Note: the PDK is modified. The flow below ran on ASAP7 with modified .lib files, in which the cells' delays, pin capacitances and power were randomly rescaled. The results are therefore not those of the original ASAP7. The other PDK files (.lef, .gds, wire RC) are unchanged.

## src/rtl/vga_scan_scheduler.sv

```systemverilog
// vga_scan_scheduler
// Generates the 640x480@60 raster (pixel divider, row/col counters, frame
// bookkeeping). It also grants the game logic framebuffer write access at
// most once per frame. Access is granted only during vertical blanking, so
// updates never tear the visible image.

module vga_scan_scheduler #(
  parameter int DIV       = 2,
  parameter int H_TOTAL   = 800,
  parameter int V_TOTAL   = 525,
  parameter int V_VISIBLE = 480
) (
  input  logic       clk,
  input  logic       reset_n,
  output logic [9:0] row,
  output logic [9:0] col,
  output logic       pix_en,
  output logic       frame_start,
  output logic [7:0] frame_count,
  input  logic       upd_req,
  output logic       upd_grant,
  output logic       upd_abort
);

  typedef enum logic [1:0] {
    IDLE  = 2'd0,
    GRANT = 2'd1,
    DONE  = 2'd2
  } sched_state_e;

  localparam logic [3:0] DIV_LAST = 4'(DIV - 1);
  localparam logic [9:0] ROW_LAST = 10'(H_TOTAL - 1);
  localparam logic [9:0] COL_LAST = 10'(V_TOTAL - 1);
  localparam logic [9:0] COL_VIS  = 10'(V_VISIBLE);

  logic [3:0]   div_cnt;
  logic         row_last;
  logic         col_last;
  logic         end_of_frame;
  logic         vblank;
  sched_state_e state;
  sched_state_e state_next;

  // Raster position decode shared by the counters and the scheduler
  always_comb begin
    row_last     = (row == ROW_LAST);
    col_last     = (col == COL_LAST);
    end_of_frame = pix_en & row_last & col_last;
    vblank       = (col >= COL_VIS);
  end

  // Pixel divider: pix_en is a registered pulse on the clock the divider wraps
  always_ff @(posedge clk or negedge reset_n) begin
    if (!reset_n) begin
      div_cnt <= '0;
      pix_en  <= 1'b0;
    end else if (div_cnt == DIV_LAST) begin
      div_cnt <= '0;
      pix_en  <= 1'b1;
    end else begin
      div_cnt <= div_cnt + 4'd1;
      pix_en  <= 1'b0;
    end
  end

  // Horizontal/vertical counters advance only on pixel enables
  always_ff @(posedge clk or negedge reset_n) begin
    if (!reset_n) begin
      row <= '0;
      col <= '0;
    end else if (pix_en) begin
      if (row_last) begin
        row <= '0;
        if (col_last) begin
          col <= '0;
        end else begin
          col <= col + 10'd1;
        end
      end else begin
        row <= row + 10'd1;
      end
    end
  end

  // Frame bookkeeping: frame_start marks the first clock at 0,0 after a wrap
  always_ff @(posedge clk or negedge reset_n) begin
    if (!reset_n) begin
      frame_start <= 1'b0;
      frame_count <= '0;
    end else begin
      frame_start <= end_of_frame;
      if (end_of_frame) begin
        frame_count <= frame_count + 8'd1;
      end
    end
  end

  // Scheduler state register
  always_ff @(posedge clk or negedge reset_n) begin
    if (!reset_n) begin
      state <= IDLE;
    end else begin
      state <= state_next;
    end
  end

  // Scheduler next state: end of frame always wins over a release
  always_comb begin
    state_next = state;
    unique case (state)
      IDLE: begin
        if (upd_req && vblank && !end_of_frame) begin
          state_next = GRANT;
        end
      end
      GRANT: begin
        if (end_of_frame) begin
          state_next = IDLE;
        end else if (!upd_req) begin
          state_next = DONE;
        end
      end
      DONE: begin
        if (end_of_frame) begin
          state_next = IDLE;
        end
      end
      default: state_next = IDLE;
    endcase
  end

  // Scheduler outputs: grant is a pure state decode so reset drops it at once
  always_comb begin
    upd_grant = (state == GRANT);
  end

  // Abort pulse for a grant still held when the frame wraps
  always_ff @(posedge clk or negedge reset_n) begin
    if (!reset_n) begin
      upd_abort <= 1'b0;
    end else begin
      upd_abort <= (state == GRANT) && end_of_frame;
    end
  end

endmodule
```

## config.mk

```make
export PLATFORM = asap7
export DESIGN_NAME = vga_scan_scheduler
export DESIGN_NICKNAME = d
export VERILOG_FILES = /design/src/rtl/vga_scan_scheduler.sv
export SDC_FILE = /design/constraint.sdc
export NUM_CORES = 1
export LEC_CHECK = 0
export BC_NLDM_LIB_FILES = /design/modified/asap7sc7p5t_AO_RVT_FF_nldm_211120.lib /design/modified/asap7sc7p5t_INVBUF_RVT_FF_nldm_220122.lib /design/modified/asap7sc7p5t_OA_RVT_FF_nldm_211120.lib /design/modified/asap7sc7p5t_SIMPLE_RVT_FF_nldm_211120.lib /design/modified/asap7sc7p5t_SEQ_RVT_FF_nldm_220123.lib
export BUFFER_PORTS_ARGS = -buffer_cell BUFx4_ASAP7_75t_R
export CORE_MARGIN = 3
export CORE_UTILIZATION = 29
export CORNER = BC
export CTS_BUF_LIST = BUFx16f_ASAP7_75t_R
export DETAILED_ROUTE_END_ITERATION = 8
export PLACE_DENSITY = 0.47
export SLEW_MARGIN = 10
export SYNTH_ARGS = -nofsm -noshare
export SYNTH_HDL_FRONTEND = slang
export SYNTH_SLANG_ARGS = --single-unit
```

## constraint.sdc

```tcl
# times in ps, capacitances in fF
create_clock -name clk -period 288 [get_ports clk]
set_input_delay 28.8 -clock clk [delete_from_list [all_inputs] [get_ports clk]]
set_output_delay 28.8 -clock clk [all_outputs]
set_load 0.5 [all_outputs]
```

## asap7_excerpts/config.mk

```make
# Excerpt of asap7/config.mk
# A value set with ?= is a default, which the design's own settings replace.
export DONT_USE_CELLS          = *x1p*_ASAP7* *xp*_ASAP7*
export DONT_USE_CELLS          += SDF* ICG*
export MIN_ROUTING_LAYER       ?= M2
export MIN_CLK_ROUTING_LAYER   ?= M4
export MAX_ROUTING_LAYER       ?= M7
```

## asap7_excerpts/tech.lef

```lef
# Excerpt of asap7/lef/asap7_tech_1x_201209.lef
LAYER M2
  TYPE ROUTING ;
  DIRECTION HORIZONTAL ;
  WIDTH 0.018 ;
  PITCH 0.045 0.036 ;
END M2
LAYER M3
  TYPE ROUTING ;
  DIRECTION VERTICAL ;
  PITCH 0.036 ;
  WIDTH 0.018 ;
END M3
LAYER M4
  TYPE ROUTING ;
  DIRECTION HORIZONTAL ;
  PITCH 0.048 ;
  WIDTH 0.024 ;
END M4
LAYER M5
  TYPE ROUTING ;
  DIRECTION VERTICAL ;
  PITCH 0.048 ;
  WIDTH 0.024 ;
END M5
LAYER M6
  TYPE ROUTING ;
  DIRECTION HORIZONTAL ;
  PITCH 0.064 ;
  WIDTH 0.032 ;
END M6
LAYER M7
  TYPE ROUTING ;
  DIRECTION VERTICAL ;
  PITCH 0.064 ;
  WIDTH 0.032 ;
  TYPE ROUTING ;
  DIRECTION VERTICAL ;
END M7
# Excerpt of asap7/lef/asap7sc7p5t_28_R_1x_220121a.lef
SITE asap7sc7p5t
  CLASS CORE ;
  SIZE 0.054 BY 0.270 ;
END asap7sc7p5t
```

## asap7_excerpts/setRC.tcl

```tcl
# Excerpt of asap7/setRC.tcl
# kohm/um and fF/um, for estimates until the routed wires are extracted.
set_layer_rc -layer M2 -resistance 4.62311E-02 -capacitance 1.84542E-01
set_layer_rc -layer M3 -resistance 3.63251E-02 -capacitance 1.53955E-01
set_layer_rc -layer M4 -resistance 2.03083E-02 -capacitance 1.89434E-01
set_layer_rc -layer M5 -resistance 1.93005E-02 -capacitance 1.71593E-01
set_layer_rc -layer M6 -resistance 1.18619E-02 -capacitance 1.76146E-01
set_layer_rc -layer M7 -resistance 1.25311E-02 -capacitance 1.47030E-01
set_wire_rc -signal -resistance 3.23151E-02 -capacitance 1.73323E-01
set_wire_rc -clock -resistance 5.13971E-02 -capacitance 1.44549E-01
```

## asap7_excerpts/modified/cells.lib

```liberty
/* Modified .lib (not the original ASAP7 values) */
/* An excerpt, not the whole library; the values are the modified ones that the flow read. It holds,
   for a selection of cell families, the type with the most instances after synthesis (run 1). Some
   cells of the worst setup path after synthesis (run 1) are included. Some of that path's arcs have
   their delay table, with only the index points near the path's slews and loads. Of an arc's
   conditions, only those that set its delay on the path are kept. The other tables are samples, cut
   to their first index points. Units and nominal conditions, the same in each file, are given once.
   Other cells, attributes and tables are omitted. */
/* /design/modified/asap7sc7p5t_AO_RVT_FF_nldm_211120.lib (modified) */
library (asap7sc7p5t_AO_RVT_FF_nldm_211120) {
  delay_model : table_lookup;
  capacitive_load_unit (1,ff);
  leakage_power_unit : "1pW";
  time_unit : "1ps";
  voltage_unit : "1V";
  nom_voltage : 0.77;
  lu_table_template (delay_template_7x7_x1) {
    variable_1 : input_net_transition;
    variable_2 : total_output_net_capacitance;
  }
  cell (AO21x1_ASAP7_75t_R) {
    area : 0.08748;
    leakage_power () {
      value : 34.4463;
    }
    pin (Y) {
      direction : output;
      function : "(A1 * A2) + (B)";
      timing () {
        related_pin : "A1";
        timing_sense : positive_unate;
        timing_type : combinational;
        cell_rise (delay_template_7x7_x1) {
          index_1 ("5, 10");
          index_2 ("0.72, 1.44");
          values ( \
            "12.7977, 15.1586", \
            "13.709, 16.0737" \
          );
        }
      }
    }
    pin (A1) {
      direction : input;
      capacitance : 0.638608;
    }
    pin (A2) {
      direction : input;
      capacitance : 0.653198;
    }
    pin (B) {
      direction : input;
      capacitance : 0.653497;
    }
  }
}
/* /design/modified/asap7sc7p5t_INVBUF_RVT_FF_nldm_220122.lib (modified) */
library (asap7sc7p5t_INVBUF_RVT_FF_nldm_211120) {
  lu_table_template (delay_template_7x7_x1) {
    variable_1 : input_net_transition;
    variable_2 : total_output_net_capacitance;
  }
  power_lut_template (power_template_7x7_x1) {
    variable_1 : input_transition_time;
    variable_2 : total_output_net_capacitance;
  }
  cell (BUFx2_ASAP7_75t_R) {
    area : 0.0729;
    leakage_power () {
      value : 49.5778;
    }
    pin (Y) {
      direction : output;
      function : "A";
      timing () {
        related_pin : "A";
        timing_sense : positive_unate;
        timing_type : combinational;
        cell_rise (delay_template_7x7_x1) {
          index_1 ("5, 10, 20");
          index_2 ("1.44, 2.88, 5.76");
          values ( \
            "10.6514, 12.571, 15.9749", \
            "11.9312, 13.846, 17.252", \
            "14.1994, 16.1022, 19.4995" \
          );
        }
      }
    }
    pin (A) {
      direction : input;
      capacitance : 0.54819;
    }
  }
  cell (INVx1_ASAP7_75t_R) {
    area : 0.04374;
    leakage_power () {
      value : 21.8529;
    }
    pin (Y) {
      direction : output;
      function : "!A";
      timing () {
        related_pin : "A";
        timing_sense : negative_unate;
        timing_type : combinational;
        cell_rise (delay_template_7x7_x1) {
          index_1 ("5, 10");
          index_2 ("0.72, 1.44");
          values ( \
            "3.86104, 5.32916", \
            "4.9598, 6.57931" \
          );
        }
      }
      internal_power () {
        related_pin : "A";
        rise_power (power_template_7x7_x1) {
          index_1 ("5, 10, 20");
          index_2 ("0.72, 1.44");
          values ( \
            "0.128013, 0.131842", \
            "0.123255, 0.125559", \
            "0.124917, 0.125818" \
          );
        }
      }
    }
    pin (A) {
      direction : input;
      capacitance : 0.608507;
    }
  }
}
/* /design/modified/asap7sc7p5t_OA_RVT_FF_nldm_211120.lib (modified) */
library (asap7sc7p5t_OA_RVT_FF_nldm_211120) {
  lu_table_template (delay_template_7x7_x1) {
    variable_1 : input_net_transition;
    variable_2 : total_output_net_capacitance;
  }
  cell (OA21x2_ASAP7_75t_R) {
    area : 0.10206;
    leakage_power () {
      value : 86.4269;
    }
    pin (Y) {
      direction : output;
      function : "(A1 * B) + (A2 * B)";
      timing () {
        related_pin : "A1";
        timing_sense : positive_unate;
        timing_type : combinational;
        cell_rise (delay_template_7x7_x1) {
          index_1 ("5, 10");
          index_2 ("1.44, 2.88");
          values ( \
            "17.9893, 20.9", \
            "19.6702, 22.5816" \
          );
        }
      }
    }
    pin (A1) {
      direction : input;
      capacitance : 0.661642;
    }
    pin (A2) {
      direction : input;
      capacitance : 0.693884;
    }
    pin (B) {
      direction : input;
      capacitance : 0.680863;
    }
  }
}
/* /design/modified/asap7sc7p5t_SIMPLE_RVT_FF_nldm_211120.lib (modified) */
library (asap7sc7p5t_SIMPLE_RVT_FF_nldm_250407) {
  lu_table_template (delay_template_7x7) {
    variable_1 : input_net_transition;
    variable_2 : total_output_net_capacitance;
  }
  power_lut_template (power_template_7x7) {
    variable_1 : input_transition_time;
    variable_2 : total_output_net_capacitance;
  }
  cell (AND2x2_ASAP7_75t_R) {
    area : 0.08748;
    cell_leakage_power : 52.092;
    leakage_power () {
      value : 52.092;
    }
    pin (Y) {
      direction : output;
      function : "(A * B)";
    }
    pin (A) {
      direction : input;
      capacitance : 0.486353;
    }
    pin (B) {
      direction : input;
      capacitance : 0.496229;
    }
  }
  cell (AND3x1_ASAP7_75t_R) {
    area : 0.08748;
    pin (Y) {
      direction : output;
      function : "(A * B * C)";
      timing () {
        related_pin : "B";
        timing_sense : positive_unate;
        timing_type : combinational;
        cell_rise (delay_template_7x7) {
          index_1 ("20, 40");
          index_2 ("0.72, 1.44, 2.88");
          values ( \
            "22.9078, 25.9631, 31.184", \
            "26.067, 29.2048, 34.5451" \
          );
        }
      }
    }
    pin (A) {
      direction : input;
      capacitance : 0.561857;
    }
    pin (B) {
      direction : input;
      capacitance : 0.526704;
    }
    pin (C) {
      direction : input;
      capacitance : 0.555059;
    }
  }
  cell (NOR2x1_ASAP7_75t_R) {
    area : 0.08748;
    cell_leakage_power : 30.2761;
    leakage_power () {
      value : 30.2761;
    }
    pin (Y) {
      direction : output;
      function : "(!A * !B)";
      timing () {
        related_pin : "A";
        timing_sense : negative_unate;
        timing_type : combinational;
        cell_rise (delay_template_7x7) {
          index_1 ("10, 20");
          index_2 ("1.44, 2.88, 5.76");
          values ( \
            "13.3926, 18.389, 28.2484", \
            "16.0096, 21.5614, 31.513" \
          );
        }
      }
    }
    pin (A) {
      direction : input;
      capacitance : 1.1766;
    }
    pin (B) {
      direction : input;
      capacitance : 1.19253;
    }
  }
  cell (OR4x1_ASAP7_75t_R) {
    area : 0.10206;
    cell_leakage_power : 32.7792;
    leakage_power () {
      value : 32.7792;
    }
    pin (Y) {
      direction : output;
      function : "(A) + (B) + (C) + (D)";
      timing () {
        related_pin : "D";
        timing_sense : positive_unate;
        timing_type : combinational;
        cell_fall (delay_template_7x7) {
          index_1 ("5, 10, 20, 40");
          index_2 ("1.44, 2.88, 5.76, 11.52");
          values ( \
            "21.8334, 25.4578, 31.559, 42.4298", \
            "22.444, 26.0645, 32.1651, 43.0355", \
            "23.6098, 27.2302, 33.3197, 44.2022", \
            "25.4869, 29.1595, 35.301, 46.196" \
          );
        }
      }
    }
    pin (A) {
      direction : input;
      capacitance : 0.735762;
    }
    pin (B) {
      direction : input;
      capacitance : 0.687282;
    }
    pin (C) {
      direction : input;
      capacitance : 0.685814;
    }
    pin (D) {
      direction : input;
      capacitance : 0.706096;
    }
  }
  cell (TIEHIx1_ASAP7_75t_R) {
    area : 0.04374;
    cell_leakage_power : 0.467017;
    leakage_power () {
      value : 0.467017;
    }
    pin (H) {
      direction : output;
      function : "1";
    }
  }
  cell (XNOR2x1_ASAP7_75t_R) {
    area : 0.17496;
    cell_leakage_power : 94.3782;
    leakage_power () {
      value : 94.3782;
    }
    pin (Y) {
      direction : output;
      function : "(A * B) + (!A * !B)";
      timing () {
        related_pin : "B";
        timing_sense : positive_unate;
        timing_type : combinational;
        when : "A";
        cell_rise (delay_template_7x7) {
          index_1 ("20, 40, 80");
          index_2 ("0.72, 1.44");
          values ( \
            "21.0422, 22.8487", \
            "24.2044, 26.0455", \
            "28.77, 30.6632" \
          );
        }
      }
      internal_power () {
        related_pin : "B";
        rise_power (power_template_7x7) {
          index_1 ("5, 10, 20");
          index_2 ("0.72, 1.44");
          values ( \
            "0.763317, 0.766561", \
            "0.753838, 0.758356", \
            "0.751211, 0.753653" \
          );
        }
      }
    }
    pin (A) {
      direction : input;
      capacitance : 1.49629;
    }
    pin (B) {
      direction : input;
      capacitance : 1.51232;
    }
  }
}
/* /design/modified/asap7sc7p5t_SEQ_RVT_FF_nldm_220123.lib (modified) */
library (asap7sc7p5t_SEQ_RVT_FF_nldm_220123) {
  lu_table_template (delay_template_7x7) {
    variable_1 : input_net_transition;
    variable_2 : total_output_net_capacitance;
  }
  power_lut_template (passive_power_template_7x1) {
    variable_1 : input_transition_time;
  }
  cell (DFFASRHQNx1_ASAP7_75t_R) {
    area : 0.37908;
    leakage_power () {
      value : 101.056;
    }
    pin (QN) {
      direction : output;
      function : "IQN";
      timing () {
        related_pin : "CLK";
        timing_sense : non_unate;
        timing_type : rising_edge;
        cell_fall (delay_template_7x7) {
          index_1 ("5, 10");
          index_2 ("1.44, 2.88, 5.76, 11.52");
          values ( \
            "57.0214, 65.9268, 79.5098, 101.415", \
            "59.1888, 68.0952, 81.6741, 103.579" \
          );
        }
      }
    }
    pin (CLK) {
      direction : input;
      capacitance : 0.518247;
      internal_power () {
        when : "(!D * !RESETN * !SETN * !QN)";
        rise_power (passive_power_template_7x1) {
          index_1 ("5, 10, 20");
          values ( \
            "0.337845, 0.332957, 0.328222" \
          );
        }
      }
    }
    pin (D) {
      direction : input;
      capacitance : 0.642132;
    }
    pin (RESETN) {
      direction : input;
      capacitance : 0.826996;
    }
    pin (SETN) {
      direction : input;
      capacitance : 1.19939;
    }
    ff (IQN,IQNN) {
      clear : "!SETN";
      clocked_on : "CLK";
      next_state : "!D";
      preset : "!RESETN";
    }
  }
}
```

# results with the modified .lib
Use of the excerpt's cells after synthesis (run 1)
Cells by type: DFFASRHQNx1 (count 37, total area 14.026 µm²); INVx1 (count 37, total area 1.618 µm²); OR4x1 (count 14, total area 1.429 µm²); XNOR2x1 (count 10, total area 1.750 µm²); AO21x1 (count 7, total area 0.612 µm²); NOR2x1 (count 7, total area 0.612 µm²); OA21x2 (count 6, total area 0.612 µm²); AND2x2 (count 6, total area 0.525 µm²); AND3x1 (count 4, total area 0.350 µm²); BUFx2 (count 2, total area 0.146 µm²); TIEHIx1 (count 1, total area 0.044 µm²); other types (13) (count 39, total area 4.680 µm²); total (count 170, total area 26.404 µm²).

Worst setup path after synthesis (run 1), arc by arc
Ideal clock, no wire load.

Kind: register to register. Clock arrival at the launching flip-flop: 0.0 ps.

Arcs: DFFASRHQNx1 (arc CLK->QN, edges rise->fall, input slew 0.0 ps, fanout 4, load capacitance 3.00 fF, arc delay 64.3 ps, arrival at the output 64.3 ps); OR4x1 (arc D->Y, edges fall->fall, input slew 38.6 ps, fanout 4, load capacitance 3.42 fF, arc delay 30.2 ps, arrival at the output 94.5 ps); OR4x1 (arc D->Y, edges fall->fall, input slew 18.3 ps, fanout 2, load capacitance 2.42 fF, arc delay 25.9 ps, arrival at the output 120.4 ps); NOR2x1 (arc A->Y, edges fall->rise, input slew 14.7 ps, fanout 4, load capacitance 2.26 fF, arc delay 17.6 ps, arrival at the output 138.0 ps); AND3x1 (arc B->Y, edges rise->rise, input slew 24.0 ps, fanout 2, load capacitance 2.64 fF, arc delay 31.0 ps, arrival at the output 169.0 ps); XNOR2x1 (arc B->Y, edges rise->rise, input slew 23.7 ps, fanout 1, load capacitance 0.64 fF, arc delay 21.4 ps, arrival at the output 190.4 ps).

Arrival time: 190.4 ps. Data required time: 265.1 ps. Setup slack: 74.7 ps.

# results with the modified .lib
==> results of run 1 <==
through the flow:
step / instances / setup slack (ps) / area (um2) / power [W] / util (%)
2_1_floorplan: 206 / 74.7 / 28.0 / 0.000121 / -
3_5_place_dp: 304 / 64.8 / 32.9 / 0.000126 / 37.8
3_3_place_gp: 304 / 67.7 / 32.9 / 0.000126 / 37.8
6_report: 312 / 62.2 / 34.7 / 0.000419 / 39.8
5_1_grt: 312 / 57.4 / 34.7 / 0.000430 / 39.8
4_1_cts: 311 / 64.2 / 34.6 / 0.000423 / 39.7
repair_timing:
action	4_1_cts	5_1_grt
hold buffers	0	1
endpoints found under the hold margin	0	1
setup endpoints to repair	0	0
logic make-up after synthesis:
family	synth area share [%]
buffers and inverters	8.01
XOR/XNOR	12.7
AND/OR/NAND/NOR	18.8
other	0.166
AO/OA/AOI/OAI	7.23
flip-flops	53.1
path summary, 6_finish.rpt:
path | startpoint | to | slack [ps] | depth (start not counted)
max | pix_en | frame_count[0] | 62 | 5
min | reset_n | row[2] | 9 | 2
max reg2reg | pix_en | frame_count[0] | 62 | 5
min reg2reg | frame_count[7] | frame_count[7] | 52 | 2
max in group asynchronous | reset_n | col[9] | 259 | 2
min in group clk | upd_req | state[0] | 20 | 4
cell type report:
class,count,area [um2],share of cell area (%)
tie cells,37,1.62,4.66
clock inverters,2,0.102,0.294
multi-input cells,91,10.2,29.4
flip-flops and latches,37,14.0,40.4
repair buffers,35,3.54,10.2
well taps,68,1.98,5.71
inverters,37,1.62,4.66
clock buffers,5,1.60,4.62
per-layer routing:
metal | share of wire [%] | wire length [um]
M2 | 37 | 194
M3 | 51 | 269
M4 | 6.3 | 33
M5 | 5.5 | 29
M6 | 0 | 0
M7 | 0 | 0
cells in the final DEF (no fill, tap or decap), drive strengths merged:
| master | Yosys | routed |
|---|---|---|
| BUF | 4 | 40 |
| INV | 37 | 39 |
| DFFASRHQN | 37 | 37 |
| TIEHI | 1 | 37 |
| XNOR2 | 18 | 18 |
| OR3 | 14 | 14 |
| OR4 | 14 | 14 |
| NOR2 | 8 | 8 |
| AO21 | 8 | 8 |
| AND2 | 6 | 6 |
| OA21 | 6 | 6 |
| OAI21 | 4 | 4 |
| AND3 | 4 | 4 |
| OR2 | 3 | 3 |
| AND4 | 2 | 2 |
| XOR2 | 2 | 2 |
| OA211 | 1 | 1 |
| OR5 | 1 | 1 |
flip-flops by register name, summed over array words and instances, names as in the netlist:
name / count
col: 10
upd_abort: 1
state: 2
row: 10
div_cnt: 4
frame_count: 8
pix_en: 1
frame_start: 1
worst max-delay path: stages, from the launching register on:
cell         delay [ps]
DFFASRHQNx1          69
OR4x1                31
OR4x1                26
OR2x6                22
NOR2x2               21
XNOR2x2              32
power breakdown:
| part | leakage (nW) | total, W | switching (W) | internal [W] |
|---|---|---|---|---|
| logic | 7.27 | 0.0000110 | 0.00000911 | 0.00000186 |
| clock network | 0.962 | 0.000294 | 0.0000774 | 0.000217 |
| registers | 2.01 | 0.000114 | 0.000000198 | 0.000113 |
| total | 10.2 | 0.000419 | 0.0000867 | 0.000332 |
==> out/metrics.csv, run 1 <==
metric;value;unit
worst-skew pair later-pin latency;26;ps
CTS sink cnt;37;
Clock Skews;1.97;ps
Starting Density;30.3;%
mapped cell area;26.4;um2
HP Class;input pin to async pin;
WS Path Type;register to register;
PostCTS Resize Cnt;0;
Commonest cells post-synth;DFFASRHQNx1 (37), INVx1 (37), OR3x1 (14), OR4x1 (14), XNOR2x1 (10);
PortBufs;34;
row cnt;34;
final net count;247;
1st-pass router iterations;2;
grt M3 use;5.60;%
FILL cells;445;
Main synth FF type;DFFASRHQNx1;
Vias;1638;
Max Clk Rate;4.43;GHz
maximum vdd drop;5.66;mV
critical path arrival;232;ps
RSZ-0062 raised after global routing;no;
final setup fails;0;
synth warn;1;
largest cells by area after synthesis;DFFASRHQNx1 (53%), XNOR2x1 (6.6%), INVx1 (6.1%);
Hold Worst Slack;8.81;ps
clock slew at reported path FFs;7;ps
Synth top area share;53.1;%
fin crit share;78.4;%
most used routing layer;M3;
worst-margin pin slew;61.3;ps
Static Leak;10.2;nW
H-Tree Depth;2;
worst-path fanout max;23;
layout overhead on the synthesized area;31.5;%
Worst Path Required;294;ps
cells after synthesis;170;
Min Clock Period, post-route;226;ps
Die X;15.5;um
GR Util M2;4.94;%
# Post-CTS Setup Buffers;0;
Max Slew Vio Count;0;
Worst slew margin;80.8;%
vias in the first global route;1545;
FF+latch count, synth;37;
Fin. Hold Viols;0;
status;finished clean;
# IOs;35;
Synth Area per Inst;0.155;um2
antenna diode count;0;
Die ar.;242;um2
max-cap violations;0;
startpoint types;register;
Antenna Nets Post-Route;0;
core area;87.2;um2
sequential fraction of the synthesis area;53.1;%
chip height;15.5;um
Power Density;12100;nW/um2
share of cells above drive strength 1;28.3;%
Iter 0 DRT Violations;44;
GR Layer Usage M4;1.19;%
ys async rst share;100;%
Root Driver;BUFx16f;
WL/cell;1.69;um
post-route setup TNS;0;ps
TritonCTS buffer count;5;
Crit. End Element;register;
post-DP HPWL;410;um
first-pass GRT wire length;819;um
final wirelength;527;um
Placer Congestion;0.565;
via/cell ratio;5.25;
remaining global-route overflow;0;
largest net degree at the start of global routing;38;
Total Routing Usage GR;2.68;%
Distinct cells, synth;24;
largest area contributor in the netlist;DFFASRHQNx1;
CTS tree;built;
Post-route DRC;0;
clk buf depth;2;
(Power assumes the default switching activity.)
==> run 2: changes to the inputs <==
clock period = 230 ps   (was 288 ps; I/O delays follow)
# results with the modified .lib
==> run 2 against run 1 <==
Against the previous run: combinational power rose by 26%; largest cell class unchanged; critical path type unchanged; power rose by 41%; design area is 2.8% higher; global-route usage up 0.078 points; count of clock-buffer cells in the layout is 1 higher.
==> out/metrics.csv, run 2 (same netlist as run 1, synthesis figures left out) <==
metric;value;unit
GR Util M2;5.39;%
grt M3 use;5.41;%
antenna diode count;0;
commonest cells after routing, fill and taps aside;INVx1 (37), DFFASRHQNx1 (37), TIEHIx1 (37), BUFx4 (34);
TritonCTS buffer count;5;
startpoint types;register;
Top Registers;col (10), row (10), frame_count (8);
Place WS;14.2;ps
Clock Skews;2.89;ps
Root Driver;BUFx16f;
via/cell ratio;5.30;
Min Clock Period, post-route;220;ps
fin crit share;95.5;%
worst-margin pin slew;67.7;ps
PostCTS Resize Cnt;0;
slowest CP cell;DFFASRHQNx1;
core area;87.2;um2
GR Layer Usage M4;1.19;%
Max stage delay on crit path;63;ps
most used routing layer;M3;
worst-skew pair later-pin latency;27;ps
1st-pass router iterations;2;
Placed Instances;311;
status;finished clean;
Starting Density;30.3;%
Fin. Hold Viols;0;
post-DP HPWL;418;um
Static Leak;11.1;nW
Total Routing Usage GR;2.76;%
maximum vdd drop;5.66;mV
clk buf depth;2;
Placer Congestion;0.532;
remaining global-route overflow;0;
Die X;15.5;um
Max Clk Rate;4.55;GHz
CTS sink cnt;37;
vias in the first global route;1573;
share of cells above drive strength 1;31.0;%
Max Slew Vio Count;0;
FILL cells;453;
# IOs;35;
Worst slew margin;78.8;%
first-pass GRT wire length;839;um
WL/cell;1.69;um
row cnt;34;
CTS tree;built;
Finished Layout Cells;320;
clock slew at reported path FFs;8;ps
setup ws final;10.3;ps
Power Density;16600;nW/um2
WS Path Type;register to register;
Post-route DRC;0;
HP Class;input pin to async pin;
largest net degree at the start of global routing;38;
Worst Path Required;235;ps
Crit. End Element;register;
cts hold-fix bufs;1;
max-cap violations;0;
crit-path cells;OR4x1 > OR4x1 > OR2x6 > OR5x1 > XNOR2x2;
worst-path fanout max;23;
RSZ-0062 raised after global routing;no;
CP startpoint;row[1];
final net count;254;
Iter 0 DRT Violations;26;
H-Tree Depth;2;
# Post-CTS Setup Buffers;0;
Antenna Nets Post-Route;0;
post-route setup TNS;0;ps
layout overhead on the synthesized area;35.2;%
crit-path most repeated cell;OR4x1;
PortBufs;34;
Die ar.;242;um2
final wirelength;542;um
worst r2r src;row[1];
critical path arrival;225;ps
chip height;15.5;um
Vias;1697;
final setup fails;0;
run 2: changes by cell type in the layout (fill, tap and decap cells not counted):
| cell | before | now |
|---|---|---|
| BUFx3 | 0 | 7 |
| BUFx16f | 5 | 6 |
| INVx4 | 0 | 1 |
| INVx1 | 38 | 37 |
run 2: worst max-delay path: cells and delay by family, from the launching register on:
family,cells,cell delay [ps]
AND/OR/NAND/NOR,4,106
flip-flops,1,63
XOR/XNOR,1,26
run 2: final cells by class:
| class | instances | area (um2) | share of cell area (%) |
|---|---|---|---|
| flip-flops and latches | 37 | 14.0 | 39.3 |
| tie cells | 37 | 1.62 | 4.53 |
| clock inverters | 2 | 0.146 | 0.408 |
| inverters | 37 | 1.62 | 4.53 |
| multi-input cells | 91 | 10.2 | 28.6 |
| well taps | 68 | 1.98 | 5.56 |
| clock buffers | 6 | 1.92 | 5.39 |
| repair buffers | 42 | 4.16 | 11.6 |
run 2: where the power goes:
group,switching [W],internal (W)
combinational,0.0000115,0.00000233
sequential,0.000000241,0.000142
clock,0.000109,0.000326
total,0.000121,0.000470
run 2: worst paths after layout:
path,endpoint,depth (start not counted),slack [ps]
max,col[8],5,10
min,row[0],2,3
max reg2reg,col[8],5,10
min reg2reg,frame_count[7],2,52
max in group asynchronous,frame_count[5],2,205
min in group clk,state[0],4,13
run 2: layer usage:
metal	routed length (um)	vias up
M1	-	646
M2	196	949
M3	273	72
M4	38	30
M5	34	0
M6	0	0
M7	0	-
run 2: stage by stage:
step	cell area (um2)	hold WS (ps)	total power [W]	utilization (%)
after floorplan	28.0	-0.834	0.000151	-
final	35.7	3.39	0.000592	40.9
after detailed placement	33.5	23.4	0.000158	38.5
after CTS	35.7	5.22	0.000595	40.9
after global placement	33.5	23.7	0.000158	38.5
after global routing	35.7	2.16	0.000605	40.9
==> run 3: changes to the inputs <==
BUFFER_PORTS_ARGS = unset   (was -buffer_cell BUFx4_ASAP7_75t_R)
DONT_BUFFER_PORTS = 1   (was unset)
PLACE_DENSITY = 0.43   (was 0.47)
# results with the modified .lib
==> run 3 against run 2 <==
Against the previous run: die area unchanged; worst setup slack better by 5.8 ps; wire length down 2.2%; worst hold slack worse by 4.0 ps; combinational power down 9%; clock skew down 0.73 ps; power down 9.8%; utilization down 4.1 points; the run now ends with hold timing unresolved; largest power group unchanged; sequential share of layout area up 4.4 points.
==> out/metrics.csv, run 3 (same netlist as run 1, synthesis figures left out) <==
metric;value;unit
PortBufs;0;
Worst Path Required;235;ps
Power Density;16600;nW/um2
Die ar.;242;um2
share of cells above drive strength 1;20.5;%
post-place instance area;30.2;um2
Total Routing Usage GR;2.71;%
Placer Congestion;0.521;
Worst slew margin;65.2;%
M4 WL;54;um
Die X;15.5;um
H-Tree Depth;2;
HP Class;input pin to async pin;
Starting Density;30.3;%
r2r setup slk;16;ps
maximum vdd drop;5.11;mV
first-pass GRT wire length;824;um
Max stage delay on crit path;64;ps
cts hold-fix bufs;2;
clk buf depth;2;
chip height;15.5;um
startpoint types;register;
WL/cell;1.84;um
Design Area, Final;32.1;um2
Crit. End Element;register;
TritonCTS buffer count;5;
Placed Instances;278;
worst-skew pair later-pin latency;26;ps
1st-pass router iterations;2;
PostCTS Resize Cnt;0;
Fin. Hold Viols;1;
Hold Worst Slack;-0.569;ps
Post-route DRC;0;
remaining global-route overflow;0;
via/cell ratio;5.46;
Max Clk Rate;4.67;GHz
Static Leak;8.83;nW
crit-path cells;OR4x1 > OR4x1 > NOR2x1 > AND3x1 > XNOR2x1;
commonest cells after routing, fill and taps aside;INVx1 (38), DFFASRHQNx1 (37), TIEHIx1 (37), OR3x1 (14), OR4x1 (14);
Root Driver;BUFx16f;
DRT M2 WL;200;um
row cnt;34;
layout overhead on the synthesized area;21.6;%
final core utilization;36.8;%
fin crit share;93.0;%
RSZ-0062 raised after global routing;no;
max-cap violations;0;
crit-path most repeated cell;OR4x1;
worst-path fanout max;4;
DR WL M3;246;um
post-route setup TNS;0;ps
# Post-CTS Setup Buffers;0;
final net count;222;
Antenna Nets Post-Route;0;
largest net degree at the start of global routing;38;
post-DP HPWL;410;um
Finished Layout Cells;288;
CTS tree;built;
Min Clock Period, post-route;214;ps
Max Slew Vio Count;0;
critical path arrival;219;ps
# IOs;35;
clock slew at reported path FFs;8;ps
Iter 0 DRT Violations;60;
slowest CP cell;DFFASRHQNx1;
final wirelength;530;um
failing checks;hold timing;
Top Registers;col (10), row (10), frame_count (8);
final setup fails;0;
CTS sink cnt;37;
Vias;1573;
core area;87.2;um2
antenna diode count;0;
status;finished, violations left;
vias in the first global route;1481;
WS Path Type;register to register;
commonest non-fill, non-tap cell in the layout;INVx1;
Clock Skews;2.16;ps
worst-margin pin slew;111;ps
[run 3: cell type report]
cell class / instances / area, um2
sequential: 37 / 14.0
multi-input combinational: 91 / 10.2
clock inverter: 3 / 0.190
tie: 37 / 1.62
timing repair buffer: 10 / 0.846
fill: 431 / 55.1
inverter: 37 / 1.62
clock buffer: 5 / 1.60
tap: 68 / 1.98
[run 3: worst paths after layout]
kind | endpoint | startpoint | cells after the start
worst max-delay path | col[6] | row[1] | 5
worst min-delay path | row[2] | reset_n | 1
worst max register to register | col[6] | row[1] | 5
worst min register to register | frame_count[7] | frame_count[7] | 2
max in group asynchronous | col[0] | reset_n | 1
min in group clk | state[0] | upd_req | 4
[run 3: per-layer routing]
metal	global-route usage [%]	share of wire, %	vias up
M7	0	0	-
M6	0	0	0
M4	1.96	10	29
M1	-	-	586
M2	5.19	38	910
M3	5.07	46	48
M5	1.12	5.5	0
[run 3: through the flow]
stage,setup WS [ps],total power [W]
final,16.1,0.000533
after global routing,7.31,0.000548
after CTS,15.6,0.000540
after detailed placement,18.8,0.000151
after global placement,16.5,0.000151
after floorplan,16.7,0.000151
[run 3: worst max-delay path: cells and delay by family (launching register included)]
family                    cells  cell delay, ps
DFF                           1              64
xor gates and xnor gates      1              22
and+or+nand+nor               4             106
[run 3: report_power, final]
part / internal [W] / switching [W] / leakage (nW)
clock: 0.000274 / 0.000104 / 1.01
sequential: 0.000142 / 0.000000244 / 2.01
combinational: 0.00000129 / 0.0000113 / 5.81
total: 0.000417 / 0.000116 / 8.83
